<file path="config.mk">
export PLATFORM = ihp-sg13g2
export DESIGN_NAME = rf_wr_arbiter_flat
export DESIGN_NICKNAME = d
export VERILOG_FILES = /design/src/rtl/rf_wr_arbiter_pkg.sv /design/src/rtl/rf_wr_arbiter_if.sv /design/src/rtl/rf_wr_arbiter_rr_pick.sv /design/src/rtl/rf_wr_arbiter.sv /design/src/flat_wrapper.sv
export SDC_FILE = /design/constraint.sdc
export NUM_CORES = 1
export LEC_CHECK = 0
export BUFFER_PORTS_ARGS = -buffer_cell sg13g2_buf_2
export CORE_ASPECT_RATIO = 1.1
export CORE_UTILIZATION = 35
export CTS_CLUSTER_SIZE = 4
export DETAILED_ROUTE_END_ITERATION = 10
export PLACE_DENSITY = 0.64
export SYNTH_ARGS = -nofsm -noshare
export SYNTH_HDL_FRONTEND = slang
export SYNTH_SLANG_ARGS = --single-unit
</file>
<file path="constraint.sdc">
create_clock -name clk -period 1.8 [get_ports clk]
set_clock_uncertainty 0.2 [all_clocks]
set_input_delay 0.18 -clock clk [delete_from_list [all_inputs] [get_ports clk]]
set_output_delay 0.18 -clock clk [all_outputs]
set_load 0.05 [all_outputs]
</file>
<file path="src/rtl/rf_wr_arbiter_pkg.sv">
// Shared constants, FSM state type and round-robin helper for the
// register-file write-port arbiter.
package noobs_rf_pkg;

  localparam int REG_W    = 8;
  localparam int SEL_W    = 2;
  localparam int NUM_REGS = 4;

  typedef enum logic {
    ARB    = 1'b0,
    LOCKED = 1'b1
  } arb_state_e;

  // Distance of requester idx from the round-robin pointer, modulo n.
  function automatic int rr_dist(input int idx, input int ptr, input int n);
    if (idx >= ptr) begin
      return idx - ptr;
    end else begin
      return idx + n - ptr;
    end
  endfunction

endpackage

</file>
<file path="src/rtl/rf_wr_arbiter_if.sv">
// Requester handshake and register-file write bus of the write-port arbiter.
interface rf_wr_arbiter_if
  import noobs_rf_pkg::*;
#(
  parameter int NUM_REQ = 3,
  parameter int IDX_W   = 3
);

  logic [NUM_REQ-1:0]       req_valid;
  logic [NUM_REQ-1:0]       req_lock;
  logic [SEL_W*NUM_REQ-1:0] req_sel;
  logic [REG_W*NUM_REQ-1:0] req_data;
  logic [NUM_REQ-1:0]       req_ready;
  logic                     wr_en;
  logic [SEL_W-1:0]         wr_sel;
  logic [REG_W-1:0]         wr_data;
  logic                     lock_active;
  logic [IDX_W-1:0]         lock_owner;

  modport master (
    output req_valid, req_lock, req_sel, req_data,
    input  req_ready, wr_en, wr_sel, wr_data, lock_active, lock_owner
  );

  modport slave (
    input  req_valid, req_lock, req_sel, req_data,
    output req_ready, wr_en, wr_sel, wr_data, lock_active, lock_owner
  );

endinterface

</file>
<file path="src/rtl/rf_wr_arbiter_rr_pick.sv">
// Combinational round-robin picker: first set request at or after ptr,
// wrapping modulo NUM_REQ.
module rr_pick
  import noobs_rf_pkg::*;
#(
  parameter int NUM_REQ = 3,
  parameter int IDX_W   = 3
) (
  input  logic [NUM_REQ-1:0] req,
  input  logic [IDX_W-1:0]   ptr,
  output logic [NUM_REQ-1:0] gnt,
  output logic [IDX_W-1:0]   gnt_idx,
  output logic               gnt_any
);

  // Scan distances 0..NUM_REQ-1 from ptr and take the first hit.
  always_comb begin
    gnt     = '0;
    gnt_idx = '0;
    gnt_any = 1'b0;
    for (int k = 0; k < NUM_REQ; k++) begin
      for (int i = 0; i < NUM_REQ; i++) begin
        if (!gnt_any && req[i] && (rr_dist(i, int'(ptr), NUM_REQ) == k)) begin
          gnt[i]  = 1'b1;
          gnt_idx = IDX_W'(i);
          gnt_any = 1'b1;
        end else begin
          gnt_any = gnt_any;
        end
      end
    end
  end

endmodule

</file>
<file path="src/rtl/rf_wr_arbiter.sv">
// Round-robin arbiter sharing the register file's single write port, with a
// bounded lock for back-to-back writes from one source and a registered output.
module rf_wr_arbiter
  import noobs_rf_pkg::*;
#(
  parameter int NUM_REQ  = 3,
  parameter int MAX_LOCK = 4,
  parameter int IDX_W    = 3
) (
  input logic            clk,
  input logic            reset,
  rf_wr_arbiter_if.slave bus
);

  localparam int CNT_W = $clog2(MAX_LOCK + 1) + 1;

  arb_state_e         state_r, state_s;
  logic [IDX_W-1:0]   rr_ptr_r, rr_ptr_s;
  logic [IDX_W-1:0]   owner_r, owner_s;
  logic [CNT_W-1:0]   cnt_r, cnt_s;
  logic [NUM_REQ-1:0] pick_gnt_s;
  logic [IDX_W-1:0]   pick_idx_s;
  logic               pick_any_s;
  logic [NUM_REQ-1:0] owner_oh_s;
  logic               owner_valid_s;
  logic               owner_lock_s;
  logic               leave_s;
  logic [NUM_REQ-1:0] ready_s;
  logic               fire_s;
  logic [SEL_W-1:0]   sel_mux_s;
  logic [REG_W-1:0]   data_mux_s;
  logic               wr_en_r;
  logic [SEL_W-1:0]   wr_sel_r;
  logic [REG_W-1:0]   wr_data_r;

  function automatic logic [IDX_W-1:0] next_ptr(input logic [IDX_W-1:0] idx);
    if (int'(idx) + 1 >= NUM_REQ) begin
      return '0;
    end else begin
      return idx + 1'b1;
    end
  endfunction

  rr_pick #(
    .NUM_REQ (NUM_REQ),
    .IDX_W   (IDX_W)
  ) u_pick (
    .req     (bus.req_valid),
    .ptr     (rr_ptr_r),
    .gnt     (pick_gnt_s),
    .gnt_idx (pick_idx_s),
    .gnt_any (pick_any_s)
  );

  // Decode the lock owner and its request/lock bits.
  always_comb begin
    owner_oh_s = '0;
    for (int i = 0; i < NUM_REQ; i++) begin
      owner_oh_s[i] = (IDX_W'(i) == owner_r);
    end
    owner_valid_s = |(owner_oh_s & bus.req_valid);
    owner_lock_s  = |(owner_oh_s & bus.req_lock);
  end

  // Grant selection and next-state logic for the ARB/LOCKED FSM.
  always_comb begin
    ready_s  = '0;
    leave_s  = 1'b0;
    state_s  = state_r;
    rr_ptr_s = rr_ptr_r;
    owner_s  = owner_r;
    cnt_s    = cnt_r;
    if (reset) begin
      ready_s = '0;
    end else begin
      case (state_r)
        ARB: begin
          ready_s = pick_gnt_s;
          if (pick_any_s) begin
            rr_ptr_s = next_ptr(pick_idx_s);
            if ((|(pick_gnt_s & bus.req_lock)) && (MAX_LOCK > 1)) begin
              state_s = LOCKED;
              owner_s = pick_idx_s;
              cnt_s   = CNT_W'(1);
            end else begin
              state_s = ARB;
            end
          end else begin
            rr_ptr_s = rr_ptr_r;
          end
        end
        LOCKED: begin
          ready_s = owner_oh_s & bus.req_valid;
          // cnt_r+1 is the grant count including this one; release when the
          // next count would reach MAX_LOCK.
          if (owner_valid_s) begin
            cnt_s   = cnt_r + 1'b1;
            leave_s = !owner_lock_s || (int'(cnt_r) + 2 >= MAX_LOCK);
          end else begin
            leave_s = !owner_lock_s;
          end
          if (leave_s) begin
            state_s  = ARB;
            rr_ptr_s = next_ptr(owner_r);
            cnt_s    = '0;
            owner_s  = '0;
          end else begin
            state_s = LOCKED;
          end
        end
        default: begin
          state_s  = ARB;
          rr_ptr_s = '0;
          owner_s  = '0;
          cnt_s    = '0;
        end
      endcase
    end
  end

  assign fire_s = |ready_s;

  // AND-OR mux of the granted requester's select and data.
  always_comb begin
    sel_mux_s  = '0;
    data_mux_s = '0;
    for (int i = 0; i < NUM_REQ; i++) begin
      sel_mux_s  = sel_mux_s  | (bus.req_sel[SEL_W*i +: SEL_W]  & {SEL_W{ready_s[i]}});
      data_mux_s = data_mux_s | (bus.req_data[REG_W*i +: REG_W] & {REG_W{ready_s[i]}});
    end
  end

  // State, pointer, lock counter and registered write-port outputs.
  always_ff @(posedge clk) begin
    if (reset) begin
      state_r   <= ARB;
      rr_ptr_r  <= '0;
      owner_r   <= '0;
      cnt_r     <= '0;
      wr_en_r   <= 1'b0;
      wr_sel_r  <= '0;
      wr_data_r <= '0;
    end else begin
      state_r   <= state_s;
      rr_ptr_r  <= rr_ptr_s;
      owner_r   <= owner_s;
      cnt_r     <= cnt_s;
      wr_en_r   <= fire_s;
      wr_sel_r  <= sel_mux_s;
      wr_data_r <= data_mux_s;
    end
  end

  assign bus.req_ready   = ready_s;
  assign bus.wr_en       = wr_en_r;
  assign bus.wr_sel      = wr_sel_r;
  assign bus.wr_data     = wr_data_r;
  assign bus.lock_active = (state_r == LOCKED);
  assign bus.lock_owner  = owner_r;

endmodule

</file>
<file path="src/flat_wrapper.sv">
// flat-port wrapper written by rule: the top's interface ports become plain ports
module rf_wr_arbiter_flat import noobs_rf_pkg::*;
#(
  parameter int NUM_REQ  = 3,
  parameter int MAX_LOCK = 4,
  parameter int IDX_W    = 3
)
  (clk, reset, bus_req_valid, bus_req_lock, bus_req_sel, bus_req_data, bus_req_ready, bus_wr_en, bus_wr_sel, bus_wr_data, bus_lock_active, bus_lock_owner);
  rf_wr_arbiter_if #(.NUM_REQ(NUM_REQ), .IDX_W(IDX_W)) bus_i ();
  input logic clk;
  input logic reset;
  input wire logic [$bits(bus_i.req_valid)-1:0] bus_req_valid;
  input wire logic [$bits(bus_i.req_lock)-1:0] bus_req_lock;
  input wire logic [$bits(bus_i.req_sel)-1:0] bus_req_sel;
  input wire logic [$bits(bus_i.req_data)-1:0] bus_req_data;
  output wire logic [$bits(bus_i.req_ready)-1:0] bus_req_ready;
  output wire logic [$bits(bus_i.wr_en)-1:0] bus_wr_en;
  output wire logic [$bits(bus_i.wr_sel)-1:0] bus_wr_sel;
  output wire logic [$bits(bus_i.wr_data)-1:0] bus_wr_data;
  output wire logic [$bits(bus_i.lock_active)-1:0] bus_lock_active;
  output wire logic [$bits(bus_i.lock_owner)-1:0] bus_lock_owner;
  assign bus_i.req_valid = bus_req_valid;
  assign bus_i.req_lock = bus_req_lock;
  assign bus_i.req_sel = bus_req_sel;
  assign bus_i.req_data = bus_req_data;
  assign bus_req_ready = bus_i.req_ready;
  assign bus_wr_en = bus_i.wr_en;
  assign bus_wr_sel = bus_i.wr_sel;
  assign bus_wr_data = bus_i.wr_data;
  assign bus_lock_active = bus_i.lock_active;
  assign bus_lock_owner = bus_i.lock_owner;
  rf_wr_arbiter #(.NUM_REQ(NUM_REQ), .MAX_LOCK(MAX_LOCK), .IDX_W(IDX_W)) u_core (.clk(clk), .reset(reset), .bus(bus_i));
endmodule
</file>
; After elaboration in Yosys (flattened, before gate mapping)
; Cells that the tools add are included.
[classes]
add_sub_neg = 12
order_cmp = 6
n_eq_ne = 12
n_mux = 51
n_bitwise = 14
n_reduce_logical = 38
[op_table]
columns = op, n
row1 = $eq A32 B2 Y1 const B, 3
row2 = $eq A32 B3 Y1 const B, 3
row3 = $logic_not A32 Y1, 3
row4 = $mux W32, 3
row5 = $ge A32 B3 Y1 const B, 2
row6 = $mux W3, 15
row7 = $ge A32 B4 Y1 const B, 1
row8 = $and A8 B8 Y8, 3
row9 = $mux W1, 24
row10 = $pmux W3 S2, 3
row11 = $logic_and A1 B1 Y1, 17
row12 = $mux W4, 4
row13 = $or A8 B8 Y8, 2
row14 = $reduce_or A3 Y1, 4
row15 = $and A3 B3 Y3, 3
row16 = $logic_not A1 Y1, 9
row17 = $add A3 B1 Y4 const B, 2
row18 = $pmux W4 S2, 1
row19 = $sub A1 B3 Y4 const A, 2
row20 = $sub A2 B3 Y4 const A, 2
row21 = $sub A3 B3 Y4 const A, 2
row22 = $add A3 B1 Y3 const B, 2
row23 = $and A2 B2 Y2, 3
row24 = $ge A1 B3 Y1 const A, 2
row25 = other kinds (15), 18
[totals]
reg_bits = 22
input_bits = 38
output_inout_bits = 18
word_cells = 140

; Longest topological paths before layout
; Gate-level depths: netlist of the first run.
[depth]
word_depth = 42
mapped_depth = 7

; Modules after synthesis
; A second synthesis of the first run with hierarchy kept.
[hier_totals]
hier_cells = 161
hier_area_um2 = 2361.8
[by_module_without_submodules]
columns = module, instances, cells_each, area_each_um2, seq_area_each_um2
row1 = rf_wr_arbiter, 1, 134, 2109.7, 1028.8
row2 = rr_pick, 1, 27, 252.1, 0.0

; Worst setup path before layout of the first run
; OpenSTA, ideal clock, no wires.
[synth_timing]
path_kind = register -> register
from = reg u_core.state_r, in the netlist u_core.bus.lock_active
to = reg u_core.wr_data_r[0], in the netlist u_core.bus.wr_data[0]
setup_ns = 0.126
arrival_ns = 1.267
required_ns = 1.474
path_slack_ns = 0.207
stages_incl_launch_ff = 8
path_buffers = 1
synth_period_minus_slack_ns = 1.593
cell_sequence = dfrbpq_1 -> buf_8 -> nor2b_1 -> nand3_1 -> nand2b_2 -> nor2b_2 -> nand2_1 -> a21oi_1
[synth_via]
elab_chain_cells = 6
word_cells_on_any_way = 8
[synth_lines]
columns = element, line_no
row1 = from (decl), rf_wr_arbiter.sv:17  ; arb_state_e state_r, state_s;
row2 = from (signal assigned), rf_wr_arbiter.sv:144  ; state_r <= state_s;
row3 = $not A1 Y1, rf_wr_arbiter.sv:76  ; case (state_r)
row4 = $pmux W3 S2 (*), rf_wr_arbiter.sv:76
row5 = $mux W3 (*), rf_wr_arbiter.sv:73  ; if (reset) begin
row6 = via bus_req_ready[1], flat_wrapper.sv:16  ; output wire logic [$bits(bus_i.req_ready)-1:0] bus_req_ready;
row7 = $and A8 B8 Y8 (*), rf_wr_arbiter.sv:129  ; data_mux_s = data_mux_s | (bus.req_data[REG_W*i +: REG_W] & {REG_W{ready_s[i]}});
row8 = $or A8 B8 Y8 (*) (2 in series), rf_wr_arbiter.sv:129
row9 = to (signal assigned), rf_wr_arbiter.sv:150  ; wr_data_r <= data_mux_s;
row10 = to (decl), rf_wr_arbiter.sv:34  ; logic [REG_W-1:0] wr_data_r;
; Mark *: on every way through the listed nets, which the timed path passes. The rest lies on a longest branch.
; A chain may end at the register's enable or synchronous reset.

; Worst setup path after layout of the first run
[layout_timing]
from = reg u_core.rr_ptr_r[1]
to = out bus_req_ready[1]
[layout_via]
elab_chain_cells = 35
word_cells_on_any_way = 54
[layout_lines]
columns = element, line_no
row1 = from (decl), rf_wr_arbiter.sv:18  ; logic [IDX_W-1:0] rr_ptr_r, rr_ptr_s;
row2 = from (signal assigned), rf_wr_arbiter.sv:145  ; rr_ptr_r <= rr_ptr_s;
row3 = $sub A2 B3 Y4 (tied with other cells), rf_wr_arbiter_pkg.sv:19  ; return idx + n - ptr;
row4 = $mux W32, rf_wr_arbiter_pkg.sv:16  ; if (idx >= ptr) begin
row5 = $logic_not A32 Y1, rf_wr_arbiter_rr_pick.sv:23  ; if (!gnt_any && req[i] && (rr_dist(i, int'(ptr), NUM_REQ) == k)) begin
row6 = $logic_and A1 B1 Y1, rf_wr_arbiter_rr_pick.sv:23
row7 = $mux W1, rf_wr_arbiter_rr_pick.sv:23
row8 = $logic_not A1 Y1, rf_wr_arbiter_rr_pick.sv:23
row9 = $logic_and A1 B1 Y1 (2 in series), rf_wr_arbiter_rr_pick.sv:23
row10 = $mux W1, rf_wr_arbiter_rr_pick.sv:23
row11 = [... 16 more ...], n/a
row12 = $logic_not A1 Y1, rf_wr_arbiter_rr_pick.sv:23
row13 = $logic_and A1 B1 Y1 (2 in series), rf_wr_arbiter_rr_pick.sv:23
row14 = $mux W1, rf_wr_arbiter_rr_pick.sv:23
row15 = $logic_not A1 Y1, rf_wr_arbiter_rr_pick.sv:23
row16 = $logic_and A1 B1 Y1 (2 in series), rf_wr_arbiter_rr_pick.sv:23
row17 = $mux W1 (*), rf_wr_arbiter_rr_pick.sv:23
row18 = $pmux W3 S2 (*), rf_wr_arbiter.sv:76
row19 = $mux W3 (*), rf_wr_arbiter.sv:73
row20 = to (decl), flat_wrapper.sv:16
; Every way passes the cells marked *; elsewhere a longest branch is shown, timed or not.

==> impl_results.html, run 1 <==
<table>
<tr><th>Metric</th><th>Value</th></tr>
<tr><th colspan="2">CTS</th></tr>
<tr><td>Clock tree from TritonCTS</td><td>done</td></tr>
<tr><td>H-tree levels</td><td>2</td></tr>
<tr><td>CTS max path bufs</td><td>2</td></tr>
<tr><td>Number of buffers created by CTS</td><td>5</td></tr>
<tr><td>Root cell of the clock tree</td><td>sg13g2_buf_4</td></tr>
<tr><td>Clock slew at reported path FFs</td><td>40 ps</td></tr>
<tr><td>Clock insertion delay at the later pin of the skew report</td><td>190 ps</td></tr>
<tr><td>Clock Sinks</td><td>20</td></tr>
<tr><th colspan="2">Floorplan</th></tr>
<tr><td>Rows</td><td>21</td></tr>
<tr><td>Core outline area</td><td>5870 um^2</td></tr>
<tr><td>Tap Count</td><td>0</td></tr>
<tr><td>Top-level port count</td><td>56</td></tr>
<tr><td>Die outline width</td><td>109 um</td></tr>
<tr><td>Die area</td><td>12800 um^2</td></tr>
<tr><td>Height of the die</td><td>117 um</td></tr>
<tr><td>Starting density of the core</td><td>36.3%</td></tr>
<tr><th colspan="2">Yosys</th></tr>
<tr><td>Sequential-to-total area share from yosys stat</td><td>46.0%</td></tr>
<tr><td>Most instantiated library cell after synthesis</td><td>sg13g2_dfrbpq_1</td></tr>
<tr><td>Commonest cells post-synth</td><td>sg13g2_dfrbpq_1, sg13g2_a21oi_1, sg13g2_nand2_1, sg13g2_a22oi_1, sg13g2_nor2b_1</td></tr>
<tr><td>Top cell type by total area after synthesis</td><td>sg13g2_dfrbpq_1</td></tr>
<tr><td>Syn. warnings</td><td>1</td></tr>
<tr><td>Flip-flop and latch count after synthesis</td><td>20</td></tr>
<tr><td>Mean instance size in the synthesized netlist</td><td>15.3 um^2</td></tr>
<tr><td>Area of the mapped netlist</td><td>2130 um^2</td></tr>
<tr><td>Area share of the largest cell type after synthesis</td><td>46.0%</td></tr>
<tr><td>Top post-synthesis cells by area</td><td>sg13g2_dfrbpq_1, sg13g2_a22oi_1, sg13g2_a21oi_1</td></tr>
<tr><td>Post-Synthesis Cells</td><td>139</td></tr>
<tr><td>Distinct cells, synth</td><td>26</td></tr>
<tr><td>Flip-flop cell with the highest count after synthesis</td><td>sg13g2_dfrbpq_1</td></tr>
<tr><th colspan="2">Setup path</th></tr>
<tr><td>Path type of the worst setup path</td><td>reg2out</td></tr>
<tr><td>Capturing element type of the critical path</td><td>primary output</td></tr>
<tr><td>Largest incremental delay on the critical path</td><td>230 ps</td></tr>
<tr><td>CP arrival</td><td>1300 ps</td></tr>
<tr><td>Cell chain of the critical path</td><td>a21o_1 &gt; a221oi_1 &gt; nand2b_2 &gt; nor2b_2 &gt; buf_4</td></tr>
<tr><td>Kind of start point of the critical path</td><td>flip-flop</td></tr>
<tr><td>Worst path required time</td><td>1420 ps</td></tr>
<tr><td>Critical-path cell with the highest stage delay</td><td>sg13g2_dfrbpq_1</td></tr>
<tr><td>Top fanout value on the critical path</td><td>8</td></tr>
<tr><th colspan="2">Placed design</th></tr>
<tr><td>Worst setup slack before clock tree synthesis</td><td>219 ps</td></tr>
<tr><td>Final estimated routing congestion in global placement</td><td>0.546</td></tr>
<tr><td>Post-DP HPWL</td><td>4.08 mm</td></tr>
<tr><td>Cell Area, Placed</td><td>2740 um^2</td></tr>
<tr><td>Port-buffer cells</td><td>54</td></tr>
<tr><th colspan="2">Routing</th></tr>
<tr><td>Drt wl/cell</td><td>22.2 um</td></tr>
<tr><td>Routed length on Metal2</td><td>2.83 mm</td></tr>
<tr><td>DRT Wirelength</td><td>5.31 mm</td></tr>
<tr><td>Number of remaining DRC errors</td><td>0</td></tr>
<tr><td>Metal4 layer wire length in the routed design</td><td>29 um</td></tr>
<tr><td>DRT Pass-1 Iters</td><td>4</td></tr>
<tr><td>Vias post-DR</td><td>1276</td></tr>
<tr><td>Starting DRT DRC Count</td><td>96</td></tr>
<tr><td>Ratio of routed vias to standard cells</td><td>5.34</td></tr>
<tr><td>Total length of routed Metal3 wires</td><td>2.45 mm</td></tr>
<tr><td>Routed Antenna Nets</td><td>0</td></tr>
<tr><th colspan="2">Global routing</th></tr>
<tr><td>Vias in the first global route</td><td>1228</td></tr>
<tr><td>Leftover overflow at the end of global routing</td><td>0</td></tr>
<tr><td>Maximum number of pins on one net before global-route repair</td><td>9</td></tr>
<tr><td>Global-route total usage across every layer</td><td>5.57%</td></tr>
<tr><td>Number of antenna violations at the first check in global routing</td><td>0</td></tr>
<tr><td>Global-route wire length before repair</td><td>7.82 mm</td></tr>
<tr><th colspan="2">STA</th></tr>
<tr><td>Achievable Freq</td><td>0.594 GHz</td></tr>
<tr><td>Final count of negative-setup-slack endpoints</td><td>0</td></tr>
<tr><td>Worst-Margin Slew</td><td>228 ps</td></tr>
<tr><td>Fin crit share</td><td>93.6%</td></tr>
<tr><td>Endpoints failing hold</td><td>0</td></tr>
<tr><td>Worst Setup Slack, final</td><td>115 ps</td></tr>
<tr><td>Worst hold margin</td><td>12.5 ps</td></tr>
<tr><td>Final critical delay including setup and external delays</td><td>1680 ps</td></tr>
<tr><td>Tightest slew margin relative to the limit</td><td>90.9%</td></tr>
<tr><td>Max-fanout violation count</td><td>0</td></tr>
<tr><td>Final Slew Violations</td><td>0</td></tr>
<tr><th colspan="2">Finish</th></tr>
<tr><td>Fill cell count</td><td>356</td></tr>
<tr><td>Footprint of the multi-input gates</td><td>1010 um^2</td></tr>
<tr><td>Proportion of layout cells with a drive suffix above 1</td><td>25.9%</td></tr>
<tr><td>Post-Layout Inst Area</td><td>3080 um^2</td></tr>
<tr><td>Count of nets after finishing</td><td>279</td></tr>
<tr><td>Synth-to-Final Area Change</td><td>44.5%</td></tr>
<tr><td>Final core occ</td><td>52.5%</td></tr>
<tr><td># diodes</td><td>0</td></tr>
<tr><td>Area of all sequential standard cells</td><td>980 um^2</td></tr>
<tr><th colspan="2">Run</th></tr>
<tr><td>Max-cap violations</td><td>0</td></tr>
<tr><th colspan="2">Pwr</th></tr>
<tr><td>Sum of internal, switching and leakage power</td><td>0.00117 W</td></tr>
<tr><td>Cell Pwr Density</td><td>379 nW/um^2</td></tr>
<tr><td>Worst VDD drop</td><td>4.39 mV</td></tr>
<tr><td>Static power due to leakage</td><td>189 nW</td></tr>
<tr><th colspan="2">Worst hold path</th></tr>
<tr><td>Class of the worst hold path</td><td>in2reg</td></tr>
<tr><th colspan="2">Status</th></tr>
<tr><td>Result of the run</td><td>finished clean</td></tr>
</table>
## final timing paths
check                                             end               start  depth (start not counted)  slack (ps)
worst max-delay path                 bus_req_ready[1]  u_core.rr_ptr_r[1]                          5         120
worst min-delay path            u_core.bus.wr_data[3]     bus_req_data[3]                          3          10
worst max register to register  u_core.bus.wr_data[1]  u_core.rr_ptr_r[1]                          8         220
worst min register to register        u_core.cnt_r[2]     u_core.cnt_r[2]                          2          70
## cells in the final DEF (no fill, tap or decap)
cell | Yosys | routed
sg13g2_dfrbpq_1 | 20 | 20
sg13g2_nand3_1 | 5 | 5
sg13g2_a22oi_1 | 14 | 14
sg13g2_nand2_1 | 15 | 15
sg13g2_or3_1 | 1 | 1
sg13g2_a21o_1 | 5 | 5
sg13g2_a221oi_1 | 3 | 3
sg13g2_nor2_1 | 4 | 4
sg13g2_nor4_1 | 2 | 2
sg13g2_buf_4 | 0 | 6
sg13g2_dlygate4sd3_1 | 0 | 13
sg13g2_tiehi | 1 | 20
sg13g2_nor3_1 | 5 | 5
sg13g2_nand2b_2 | 1 | 1
sg13g2_nand3b_1 | 1 | 1
sg13g2_and2_1 | 4 | 4
sg13g2_or2_1 | 2 | 2
sg13g2_a21oi_1 | 15 | 15
sg13g2_buf_1 | 3 | 15
sg13g2_inv_1 | 8 | 8
sg13g2_tielo | 1 | 1
sg13g2_nand2b_1 | 6 | 6
sg13g2_buf_2 | 2 | 54
sg13g2_nor2b_2 | 1 | 1
sg13g2_mux2_1 | 4 | 4
sg13g2_o21ai_1 | 5 | 5
sg13g2_nor2b_1 | 9 | 9
## cell type report
cell class,count,area share (%)
multi-input cells,102,32.7
flip-flops and latches,20,31.8
repair buffers,83,26.8
tie cells,21,4.95
clock buffers,5,2.36
inverters,8,1.41
## repair_timing
item,CTS,global route
hold endpoints to repair,10,1
setup endpoints to repair,0,2
setup buffers,0,7
hold buffers,12,1
gates resized for setup,0,1
## critical path: cells and delay by family (launching register included)
| family | cells | cell delay [ps] |
|---|---|---|
| AO/OA/AOI/OAI | 2 | 370 |
| flip-flops | 1 | 230 |
| AND/OR/NAND/NOR | 2 | 360 |
| buffers and inverters | 1 | 160 |
## registers in the layout, summed over array words and instances, names as in the netlist
signal / cells
u_core.bus.lock_active: 1
u_core.bus.lock_owner: 2
u_core.bus.wr_data: 8
u_core.bus.wr_en: 1
u_core.bus.wr_sel: 2
u_core.cnt_r: 4
u_core.rr_ptr_r: 2
## routing by layer
layer	share of wire, %	up-vias	track usage, %
Metal5	0	-	0
Metal4	0.55	0	0
Metal3	46	14	9.17
Metal2	53	577	13.7
Metal1	-	685	-
## kinds of logic (layout without fill, tap and decap cells)
logic type | Yosys count | count (layout) | share of synthesized area, %
flops | 20 | 20 | 46.0
mux | 4 | 4 | 3.41
simple gates | 56 | 56 | 23.2
compound gates | 42 | 42 | 20.7
buf+inv | 15 | 96 | 6.13
other cells | 2 | 21 | 0.681
## power breakdown
part / internal (W) / switching, W / total [W]
logic: 0.000127 / 0.000168 / 0.000295
clock network: 0.000102 / 0.000101 / 0.000204
registers: 0.000653 / 0.0000172 / 0.000670
## per-stage QoR
stage | setup TNS (ps) | cells
final | 0 | 239
after global routing | -5.74 | 239
after CTS | 0 | 231
after detailed placement | 0 | 214
after global placement | 0 | 214
after floorplan | 0 | 158
Power figures use the tool's default switching activity.
==> run 2: changes to the inputs <==
--- a/config.mk
+++ b/config.mk
@@ -7,10 +7,10 @@
 export LEC_CHECK = 0
 export BUFFER_PORTS_ARGS = -buffer_cell sg13g2_buf_2
 export CORE_ASPECT_RATIO = 1.1
-export CORE_UTILIZATION = 35
+export CORE_UTILIZATION = 49
 export CTS_CLUSTER_SIZE = 4
 export DETAILED_ROUTE_END_ITERATION = 10
-export PLACE_DENSITY = 0.64
+export PLACE_DENSITY = 0.84
 export SYNTH_ARGS = -nofsm -noshare
 export SYNTH_HDL_FRONTEND = slang
 export SYNTH_SLANG_ARGS = --single-unit
==> constraint.sdc (replaced) <==
create_clock -name clk -period 1.75 [get_ports clk]
set_clock_uncertainty 0.2 [all_clocks]
set_input_delay 0.175 -clock clk [delete_from_list [all_inputs] [get_ports clk]]
set_output_delay 0.175 -clock clk [all_outputs]
set_load 0.05 [all_outputs]
==> impl_results.html, run 2 (synthesis gave the netlist of run 1 again) <==
<table>
<tr><th>Metric</th><th>Value</th></tr>
<tr><th colspan="2">Setup path</th></tr>
<tr><td>Kind of start point of the critical path</td><td>flip-flop</td></tr>
<tr><td>Top fanout value on the critical path</td><td>8 (unchanged)</td></tr>
<tr><td>Largest incremental delay on the critical path</td><td>370 ps (+140 ps)</td></tr>
<tr><td>Cell chain of the critical path</td><td>nand2b_1 &gt; a21oi_1 &gt; o21ai_1 &gt; o21ai_1 &gt; buf_2 &gt; a22oi_1 &gt; a21oi_1 &gt; dlygate4sd3_1</td></tr>
<tr><td>Path type of the worst setup path</td><td>reg2reg</td></tr>
<tr><td>Cell family contributing the most delay on the critical path</td><td>compound AO/OA/AOI/OAI gates</td></tr>
<tr><td>CP arrival</td><td>1570 ps (+270 ps)</td></tr>
<tr><td>Worst path required time</td><td>1620 ps (+200 ps)</td></tr>
<tr><td>Crit path buf inv count</td><td>2 (+1)</td></tr>
<tr><td>Critical-path cell with the highest stage delay</td><td>sg13g2_dlygate4sd3_1</td></tr>
<tr><td>Capturing element type of the critical path</td><td>flip-flop</td></tr>
<tr><th colspan="2">Worst hold path</th></tr>
<tr><td>Class of the worst hold path</td><td>in2reg</td></tr>
<tr><th colspan="2">Finish</th></tr>
<tr><td>Area of all sequential standard cells</td><td>982 um^2 (+0.19%)</td></tr>
<tr><td>Top library cells by usage in the layout, fill and taps aside</td><td>sg13g2_buf_2, sg13g2_tiehi, sg13g2_dfrbpq_1</td></tr>
<tr><td>Count of nets after finishing</td><td>280 (+0.36%)</td></tr>
<tr><td>Footprint of the multi-input gates</td><td>1010 um^2 (+0.72%)</td></tr>
<tr><td>Proportion of layout cells with a drive suffix above 1</td><td>26.7% (+0.73 points)</td></tr>
<tr><td>Post-Layout Inst Area</td><td>3090 um^2 (+0.24%)</td></tr>
<tr><td>Non-filler cells in the finished layout</td><td>240 (+0.42%)</td></tr>
<tr><td>Max reg flops</td><td>8 (unchanged)</td></tr>
<tr><td>Fill cell count</td><td>160 (-55%)</td></tr>
<tr><td># diodes</td><td>0 (unchanged)</td></tr>
<tr><td>Synth-to-Final Area Change</td><td>44.9%</td></tr>
<tr><td>Most common cell after layout, fill and taps aside</td><td>sg13g2_buf_2</td></tr>
<tr><th colspan="2">Floorplan</th></tr>
<tr><td>Height of the die</td><td>104 um (-11%)</td></tr>
<tr><td>Die outline width</td><td>97.9 um (-11%)</td></tr>
<tr><td>Die area</td><td>10200 um^2 (-20%)</td></tr>
<tr><td>Starting density of the core</td><td>53.2% (+17 points)</td></tr>
<tr><td>Tap Count</td><td>0 (unchanged)</td></tr>
<tr><td>Rows</td><td>17 (-19%)</td></tr>
<tr><td>Core outline area</td><td>4010 um^2 (-32%)</td></tr>
<tr><td>Top-level port count</td><td>56 (unchanged)</td></tr>
<tr><th colspan="2">Routing</th></tr>
<tr><td>Starting DRT DRC Count</td><td>128 (+33%)</td></tr>
<tr><td>Routed Antenna Nets</td><td>0 (unchanged)</td></tr>
<tr><td>Number of remaining DRC errors</td><td>0 (unchanged)</td></tr>
<tr><td>Metal4 layer wire length in the routed design</td><td>438 um (+1400%)</td></tr>
<tr><td>DRT Wirelength</td><td>5.79 mm (+8.9%)</td></tr>
<tr><td>Vias post-DR</td><td>1406 (+10%)</td></tr>
<tr><td>Uppermost routed layer</td><td>Metal4</td></tr>
<tr><td>Ratio of routed vias to standard cells</td><td>5.86 (+9.7%)</td></tr>
<tr><td>DRT Pass-1 Iters</td><td>4 (unchanged)</td></tr>
<tr><td>Routed length on Metal2</td><td>3.11 mm (+10%)</td></tr>
<tr><td>Drt wl/cell</td><td>24.1 um (+8.4%)</td></tr>
<tr><td>Total length of routed Metal3 wires</td><td>2.23 mm (-9.0%)</td></tr>
<tr><th colspan="2">Placed design</th></tr>
<tr><td>Cell Area, Placed</td><td>2740 um^2 (unchanged)</td></tr>
<tr><td>Worst setup slack before clock tree synthesis</td><td>122 ps (-97.7 ps)</td></tr>
<tr><td>Post-DP HPWL</td><td>4.20 mm (+2.9%)</td></tr>
<tr><td>Number of instances in the placed design</td><td>214 (unchanged)</td></tr>
<tr><td>Final estimated routing congestion in global placement</td><td>0.470 (-14%)</td></tr>
<tr><td>Port-buffer cells</td><td>54 (unchanged)</td></tr>
<tr><th colspan="2">STA</th></tr>
<tr><td>Worst-Margin Slew</td><td>222 ps (-6.33 ps)</td></tr>
<tr><td>Worst hold margin</td><td>16.2 ps (+3.72 ps)</td></tr>
<tr><td>Final critical delay including setup and external delays</td><td>1710 ps</td></tr>
<tr><td>Final count of negative-setup-slack endpoints</td><td>0 (unchanged)</td></tr>
<tr><td>Tightest slew margin relative to the limit</td><td>91.1% (+0.25 points)</td></tr>
<tr><td>Achievable Freq</td><td>0.586 GHz</td></tr>
<tr><td>Fin crit share</td><td>97.6%</td></tr>
<tr><td>Max-fanout violation count</td><td>0 (unchanged)</td></tr>
<tr><td>Worst Setup Slack, final</td><td>42.7 ps (-72.6 ps)</td></tr>
<tr><td>Final Slew Violations</td><td>0 (unchanged)</td></tr>
<tr><td>Endpoints failing hold</td><td>0 (unchanged)</td></tr>
<tr><th colspan="2">CTS</th></tr>
<tr><td>H-tree levels</td><td>2 (unchanged)</td></tr>
<tr><td>Clock Sinks</td><td>20 (unchanged)</td></tr>
<tr><td>Root cell of the clock tree</td><td>sg13g2_buf_2</td></tr>
<tr><td>Clock slew at reported path FFs</td><td>70 ps (+30 ps)</td></tr>
<tr><td>Clock tree from TritonCTS</td><td>done</td></tr>
<tr><td>Number of buffers created by CTS</td><td>5 (unchanged)</td></tr>
<tr><td>Clock insertion delay at the later pin of the skew report</td><td>190 ps (about the same)</td></tr>
<tr><td>CTS max path bufs</td><td>2 (unchanged)</td></tr>
<tr><th colspan="2">Pwr</th></tr>
<tr><td>Worst VDD drop</td><td>2.48 mV (-44%)</td></tr>
<tr><td>Sum of internal, switching and leakage power</td><td>0.00115 W (-1.3%)</td></tr>
<tr><td>Static power due to leakage</td><td>83.1 nW (-56%)</td></tr>
<tr><td>Cell Pwr Density</td><td>374 nW/um^2 (-1.5%)</td></tr>
<tr><th colspan="2">Global routing</th></tr>
<tr><td>Number of antenna violations at the first check in global routing</td><td>0 (unchanged)</td></tr>
<tr><td>Vias in the first global route</td><td>1274 (+3.7%)</td></tr>
<tr><td>Leftover overflow at the end of global routing</td><td>0 (unchanged)</td></tr>
<tr><td>Maximum number of pins on one net before global-route repair</td><td>9 (unchanged)</td></tr>
<tr><td>Global-route total usage across every layer</td><td>7.59% (+2.0 points)</td></tr>
<tr><td>Global-route wire length before repair</td><td>8.32 mm (+6.4%)</td></tr>
<tr><th colspan="2">Run</th></tr>
<tr><td>Max-cap violations</td><td>0 (unchanged)</td></tr>
<tr><th colspan="2">Status</th></tr>
<tr><td>Result of the run</td><td>finished clean</td></tr>
</table>
[run 2: changes by cell type in the layout (fill, tap and decap cells not counted)]
cell | before | now
sg13g2_buf_2 | 54 | 59
sg13g2_buf_4 | 6 | 1
sg13g2_dlygate4sd3_1 | 13 | 15
sg13g2_buf_1 | 15 | 14
sg13g2_dfrbpq_1 | 20 | 19
sg13g2_dfrbpq_2 | 0 | 1
sg13g2_nor3_1 | 5 | 4
sg13g2_nor3_2 | 0 | 1
[run 2: power by group]
| part | total (W) | internal, W | switching [W] |
|---|---|---|---|
| Sequential | 0.000687 | 0.000669 | 0.0000180 |
| Clock | 0.000150 | 0.0000569 | 0.0000929 |
| Combinational | 0.000317 | 0.000134 | 0.000183 |
[run 2: tightest hold or removal path: cells and delay by family]
| kind | cells | cell delay, ps |
|---|---|---|
| AO/OA/AOI/OAI | 2 | 140 |
| buffers and inverters | 1 | 60 |
[run 2: per-stage QoR]
| stage | setup TNS (ps) | utilization [%] |
|---|---|---|
| finish | 0 | 77.0 |
| detailed placement | 0 | 68.3 |
| CTS | 0 | 74.9 |
| global route | -1.96 | 77.0 |
| floorplan | 0 | - |
| global placement | 0 | 68.3 |
[run 2: worst paths after layout]
kind	slack, ps	from	end	cells after the start
hold reg to reg	80	u_core.cnt_r[3]	u_core.cnt_r[3]	2
setup / recovery	40	u_core.rr_ptr_r[1]	u_core.bus.wr_sel[0]	8
hold / removal	20	bus_req_data[4]	u_core.bus.wr_data[4]	3
setup reg to reg	40	u_core.rr_ptr_r[1]	u_core.bus.wr_sel[0]	8
[run 2: what timing repair did]
item                                    in CTS  in global routing
gates resized for setup                      0                  3
gates cloned                                 0                  0
endpoints found under the setup margin       1                  3
hold buffers                                13                  2
pin swaps                                    1                  3
setup buffers                                1                  5
endpoints found under the hold margin       10                  2
[run 2: layer usage]
layer,global-route usage (%),vias to the layer above
Metal1,-,685
Metal2,21.3,634
Metal4,0,0
Metal5,0,-
Metal3,10.4,87
[run 2: cell type report]
cell class,instances,area share (%)
Inverter,8,1.41
Multi-Input combinational cell,102,32.8
Clock buffer,5,1.47
Timing Repair Buffer,84,27.6
Sequential cell,20,31.8
Tie cell,21,4.94
==> run 3: changes to the inputs <==
--- a/config.mk
+++ b/config.mk
@@ -5,12 +5,14 @@
 export SDC_FILE = /design/constraint.sdc
 export NUM_CORES = 1
 export LEC_CHECK = 0
+export ABC_AREA = 1
 export BUFFER_PORTS_ARGS = -buffer_cell sg13g2_buf_2
+export CAP_MARGIN = 20
 export CORE_ASPECT_RATIO = 1.1
 export CORE_UTILIZATION = 49
 export CTS_CLUSTER_SIZE = 4
 export DETAILED_ROUTE_END_ITERATION = 10
-export PLACE_DENSITY = 0.84
+export PLACE_DENSITY_LB_ADDON = 0.05
 export SYNTH_ARGS = -nofsm -noshare
 export SYNTH_HDL_FRONTEND = slang
 export SYNTH_SLANG_ARGS = --single-unit
==> impl_results.html, run 3 <==
<table>
<tr><th>Metric</th><th>Value</th></tr>
<tr><th colspan="2">Placed design</th></tr>
<tr><td>Port-buffer cells</td><td>54 (unchanged)</td></tr>
<tr><td>Final estimated routing congestion in global placement</td><td>0.481 (+2.2%)</td></tr>
<tr><td>Cell Area, Placed</td><td>2870 um^2 (+4.8%)</td></tr>
<tr><td>Post-DP HPWL</td><td>4.42 mm (+5.5%)</td></tr>
<tr><th colspan="2">STA</th></tr>
<tr><td>Fin crit share</td><td>99.3% (+1.7 points)</td></tr>
<tr><td>Endpoints failing hold</td><td>0 (unchanged)</td></tr>
<tr><td>Final critical delay including setup and external delays</td><td>1740 ps (+29.9 ps)</td></tr>
<tr><td>Worst-Margin Slew</td><td>181 ps (-40.7 ps)</td></tr>
<tr><td>Achievable Freq</td><td>0.576 GHz (-1.7%)</td></tr>
<tr><td>Final Slew Violations</td><td>0 (unchanged)</td></tr>
<tr><td>Final count of negative-setup-slack endpoints</td><td>0 (unchanged)</td></tr>
<tr><td>Max-fanout violation count</td><td>0 (unchanged)</td></tr>
<tr><td>Unrepaired setup endpoints after global routing</td><td>true</td></tr>
<tr><td>Tightest slew margin relative to the limit</td><td>92.8% (+1.6 points)</td></tr>
<tr><th colspan="2">Yosys</th></tr>
<tr><td>Synthesized-area fraction occupied by ao, oa, aoi and oai cells</td><td>8.96% (-12 points)</td></tr>
<tr><td>Xor/xnor cell area share of the yosys netlist</td><td>0.646% (+0.65 points)</td></tr>
<tr><td>Sequential-to-total area share from yosys stat</td><td>43.6% (-2.3 points)</td></tr>
<tr><td>Mean instance size in the synthesized netlist</td><td>12.9 um^2 (-16%)</td></tr>
<tr><td>Distinct cells, synth</td><td>25 (-3.8%)</td></tr>
<tr><td>Syn. warnings</td><td>1 (unchanged)</td></tr>
<tr><td>Area share of the largest cell type after synthesis</td><td>43.6% (-2.3 points)</td></tr>
<tr><td>Commonest cells post-synth</td><td>sg13g2_nand2_1, sg13g2_nand3_1, sg13g2_dfrbpq_1, sg13g2_inv_1, sg13g2_nor2_1</td></tr>
<tr><td>Flip-flop and latch count after synthesis</td><td>20 (unchanged)</td></tr>
<tr><td>Most instantiated library cell after synthesis</td><td>sg13g2_nand2_1</td></tr>
<tr><td>Flip-flop cell with the highest count after synthesis</td><td>sg13g2_dfrbpq_1</td></tr>
<tr><td>Post-Synthesis Cells</td><td>174 (+25%)</td></tr>
<tr><td>Top cell type by total area after synthesis</td><td>sg13g2_dfrbpq_1</td></tr>
<tr><td>Largest family of logic cells by synthesized area</td><td>simple AND/OR/NAND/NOR gates</td></tr>
<tr><td>Top post-synthesis cells by area</td><td>sg13g2_dfrbpq_1, sg13g2_nand2_1, sg13g2_nand3_1</td></tr>
<tr><td>Multiplexer share of the synthesized area</td><td>0% (-3.4 points)</td></tr>
<tr><td>Area of the mapped netlist</td><td>2250 um^2 (+5.4%)</td></tr>
<tr><td>Post-synthesis share of cell area spent on and, or, nand and nor gates</td><td>38.0% (+15 points)</td></tr>
<tr><th colspan="2">Routing</th></tr>
<tr><td>Metal4 layer wire length in the routed design</td><td>921 um (+110%)</td></tr>
<tr><td>Number of remaining DRC errors</td><td>0 (unchanged)</td></tr>
<tr><td>Routed Antenna Nets</td><td>0 (unchanged)</td></tr>
<tr><td>Drt wl/cell</td><td>25.0 um (+3.6%)</td></tr>
<tr><td>Total length of routed Metal3 wires</td><td>2.65 mm (+19%)</td></tr>
<tr><td>DRT Wirelength</td><td>7.44 mm (+29%)</td></tr>
<tr><td>Ratio of routed vias to standard cells</td><td>5.70 (-2.7%)</td></tr>
<tr><td>Routed length on Metal2</td><td>3.85 mm (+24%)</td></tr>
<tr><td>DRT Pass-1 Iters</td><td>4 (unchanged)</td></tr>
<tr><td>Starting DRT DRC Count</td><td>165 (+29%)</td></tr>
<tr><td>Vias post-DR</td><td>1699 (+21%)</td></tr>
<tr><th colspan="2">Global routing</th></tr>
<tr><td>Leftover overflow at the end of global routing</td><td>0 (unchanged)</td></tr>
<tr><td>Maximum number of pins on one net before global-route repair</td><td>9 (unchanged)</td></tr>
<tr><td>Global-route total usage across every layer</td><td>9.40% (+1.8 points)</td></tr>
<tr><td>Number of antenna violations at the first check in global routing</td><td>0 (unchanged)</td></tr>
<tr><td>Vias in the first global route</td><td>1529 (+20%)</td></tr>
<tr><td>Global-route wire length before repair</td><td>10.3 mm (+24%)</td></tr>
<tr><th colspan="2">Floorplan</th></tr>
<tr><td>Tap Count</td><td>0 (unchanged)</td></tr>
<tr><td>Die area</td><td>10600 um^2 (+3.5%)</td></tr>
<tr><td>Starting density of the core</td><td>51.7% (-1.5 points)</td></tr>
<tr><td>Height of the die</td><td>106 um (+1.8%)</td></tr>
<tr><td>Core outline area</td><td>4340 um^2 (+8.3%)</td></tr>
<tr><td>Die outline width</td><td>99.6 um (+1.7%)</td></tr>
<tr><td>Rows</td><td>18 (+1)</td></tr>
<tr><td>Top-level port count</td><td>56 (unchanged)</td></tr>
<tr><th colspan="2">CTS</th></tr>
<tr><td>H-tree levels</td><td>2 (unchanged)</td></tr>
<tr><td>CTS max path bufs</td><td>2 (unchanged)</td></tr>
<tr><td>Root cell of the clock tree</td><td>sg13g2_buf_2</td></tr>
<tr><td>Clock slew at reported path FFs</td><td>70 ps (about the same)</td></tr>
<tr><td>Clock Sinks</td><td>20 (unchanged)</td></tr>
<tr><td>Number of buffers created by CTS</td><td>5 (unchanged)</td></tr>
<tr><td>Clock insertion delay at the later pin of the skew report</td><td>200 ps (about the same)</td></tr>
<tr><td>Clock tree from TritonCTS</td><td>done</td></tr>
<tr><th colspan="2">Worst hold path</th></tr>
<tr><td>Hold Crit Start</td><td>bus_req_data[13]</td></tr>
<tr><td>Hold depth</td><td>3 (unchanged)</td></tr>
<tr><td>Class of the worst hold path</td><td>in2reg</td></tr>
<tr><td>Hold Crit Endpoint</td><td>u_core.bus.wr_data[5]</td></tr>
<tr><th colspan="2">Setup path</th></tr>
<tr><td>Kind of start point of the critical path</td><td>flip-flop</td></tr>
<tr><td>R2R Path Start</td><td>u_core.rr_ptr_r[1]</td></tr>
<tr><td>Slack of the worst reg-to-reg path</td><td>20 ps (-20 ps)</td></tr>
<tr><td>Critical R2R Capture</td><td>u_core.bus.wr_data[1]</td></tr>
<tr><td>Worst path required time</td><td>1370 ps (-250 ps)</td></tr>
<tr><td>Reg2Reg Depth</td><td>12 (+4)</td></tr>
<tr><td>Top fanout value on the critical path</td><td>4 (-4)</td></tr>
<tr><td>CP arrival</td><td>1360 ps (-210 ps)</td></tr>
<tr><td>Capturing element type of the critical path</td><td>primary output</td></tr>
<tr><td>Path type of the worst setup path</td><td>reg2out</td></tr>
<tr><th colspan="2">Pwr</th></tr>
<tr><td>Static power due to leakage</td><td>78.4 nW (-5.7%)</td></tr>
<tr><td>Net switching power figure</td><td>0.000972 W (+230%)</td></tr>
<tr><td>Fraction of power spent switching nets</td><td>41.7% (+16 points)</td></tr>
<tr><td>Sum of internal, switching and leakage power</td><td>0.00233 W (+100%)</td></tr>
<tr><td>Relative contribution of sequential cells to total power</td><td>39.2% (-20 points)</td></tr>
<tr><td>Worst VDD drop</td><td>5.62 mV (+130%)</td></tr>
<tr><td>Cell Pwr Density</td><td>654 nW/um^2 (+75%)</td></tr>
<tr><td>Cell-internal power</td><td>0.00136 W (+58%)</td></tr>
<tr><td>Combinational share of power</td><td>54.0% (+27 points)</td></tr>
<tr><td>Clock network fraction of design power</td><td>6.8% (-6.2 points)</td></tr>
<tr><th colspan="2">Finish</th></tr>
<tr><td>Synth-to-Final Area Change</td><td>58.8%</td></tr>
<tr><td>Proportion of layout cells with a drive suffix above 1</td><td>28.2% (+1.5 points)</td></tr>
<tr><td>Top library cells by usage in the layout, fill and taps aside</td><td>sg13g2_buf_2, sg13g2_nand3_1, sg13g2_nand2_1, sg13g2_dlygate4sd3_1, sg13g2_buf_1</td></tr>
<tr><td>Count of nets after finishing</td><td>338 (+21%)</td></tr>
<tr><td>Most common cell after layout, fill and taps aside</td><td>sg13g2_buf_2</td></tr>
<tr><td>Footprint of the multi-input gates</td><td>1110 um^2 (+9.3%)</td></tr>
<tr><td>Max reg flops</td><td>8 (unchanged)</td></tr>
<tr><td>Post-Layout Inst Area</td><td>3570 um^2 (+16%)</td></tr>
<tr><td># diodes</td><td>0 (unchanged)</td></tr>
<tr><td>Fill cell count</td><td>182 (+14%)</td></tr>
<tr><td>Area of all sequential standard cells</td><td>983 um^2 (+0.18%)</td></tr>
<tr><th colspan="2">Status</th></tr>
<tr><td>Result of the run</td><td>finished clean</td></tr>
<tr><th colspan="2">Run</th></tr>
<tr><td>Max-cap violations</td><td>0 (unchanged)</td></tr>
</table>
run 3: cell types whose count changed after synthesis, sizes merged, moves of 4 or more:
cell and delta:
nand2 +26, nand3 +25, inv +16, nor2 +11
a22oi -10, nand2b -6, nor2b -5, a21o -4
a21oi -4, mux2 -4
run 3: worst max path at each step:
stage	slack (ps)	to	cells after the start	startpoint
finish	10	bus_req_ready[2]	10	u_core.rr_ptr_r[1]
global route	-110	bus_req_ready[2]	9	u_core.rr_ptr_r[1]
CTS	-5	bus_req_ready[1]	12	u_core.rr_ptr_r[1]
detailed placement	10	bus_req_ready[1]	11	u_core.rr_ptr_r[0]
global placement	120	bus_req_ready[1]	11	u_core.rr_ptr_r[0]
floorplan	240	u_core.bus.wr_data[1]	12	u_core.rr_ptr_r[0]
run 3: timing repair:
| action | 4_1_cts | 5_1_grt |
|---|---|---|
| pin swaps | 2 | 7 |
| resized for setup | 11 | 10 |
| setup endpoints to repair | 3 | 18 |
| hold buffers | 25 | 0 |
| endpoints found under the hold margin | 10 | 0 |
| setup buffers | 10 | 12 |
run 3: final cells by class:
type / count / share of cell area, %
Sequential cell: 20 / 27.6
Tie cell: 21 / 4.27
Inverter: 24 / 4.27
Timing Repair Buffer: 104 / 31.5
Multi-Input combinational cell: 124 / 31.1
Clock buffer: 5 / 1.27
run 3: kinds of logic after synthesis:
family | after synthesis
buf+inv | 28
xor+xnor | 1
compound gates | 21
simple gates | 102
other cells | 2
flops | 20
run 3: critical path, stage by stage, from the launching register on:
cell and delay (ps):
sg13g2_dfrbpq_2 220, sg13g2_inv_4 30, sg13g2_nand2_2 70, sg13g2_nand2_2 40, sg13g2_nand3_1 100, sg13g2_nor3_2 130, sg13g2_nand4_1 170, sg13g2_nand3_1 90
sg13g2_nand3_1 130, sg13g2_inv_2 80, sg13g2_buf_8 100
run 3: power groups by stage:
stage	registers, W	logic, W	clock network, W
after CTS	0.000903	0.00112	0.000159
after global placement	0.000909	0.000980	0
after floorplan	0.00112	0.000524	0
final	0.000914	0.00126	0.000159
after detailed placement	0.000913	0.00101	0
after global routing	0.000922	0.00136	0.000177
run 3: layer usage:
metal   track usage [%]  up-vias  share of wire, %
Metal2             26.6      757                52
Metal5                0        -              0.20
Metal3             11.8      127                36
Metal1                -      811                 -
Metal4             1.12        4                12
run 3: per-stage QoR:
| step | setup TNS (ps) | setup WS [ps] | hold slack (ps) | std cells | util [%] |
|---|---|---|---|---|---|
| floorplan | 0 | 238 | 58.2 | 193 | - |
| global placement | 0 | 124 | 72.5 | 248 | 66.1 |
| detailed placement | 0 | 11.6 | 73.1 | 248 | 66.1 |
| CTS | -5.16 | -5.16 | 2.00 | 287 | 79.3 |
| global route | -411 | -114 | 17.8 | 298 | 82.1 |
| finish | 0 | 12.8 | 17.9 | 298 | 82.1 |
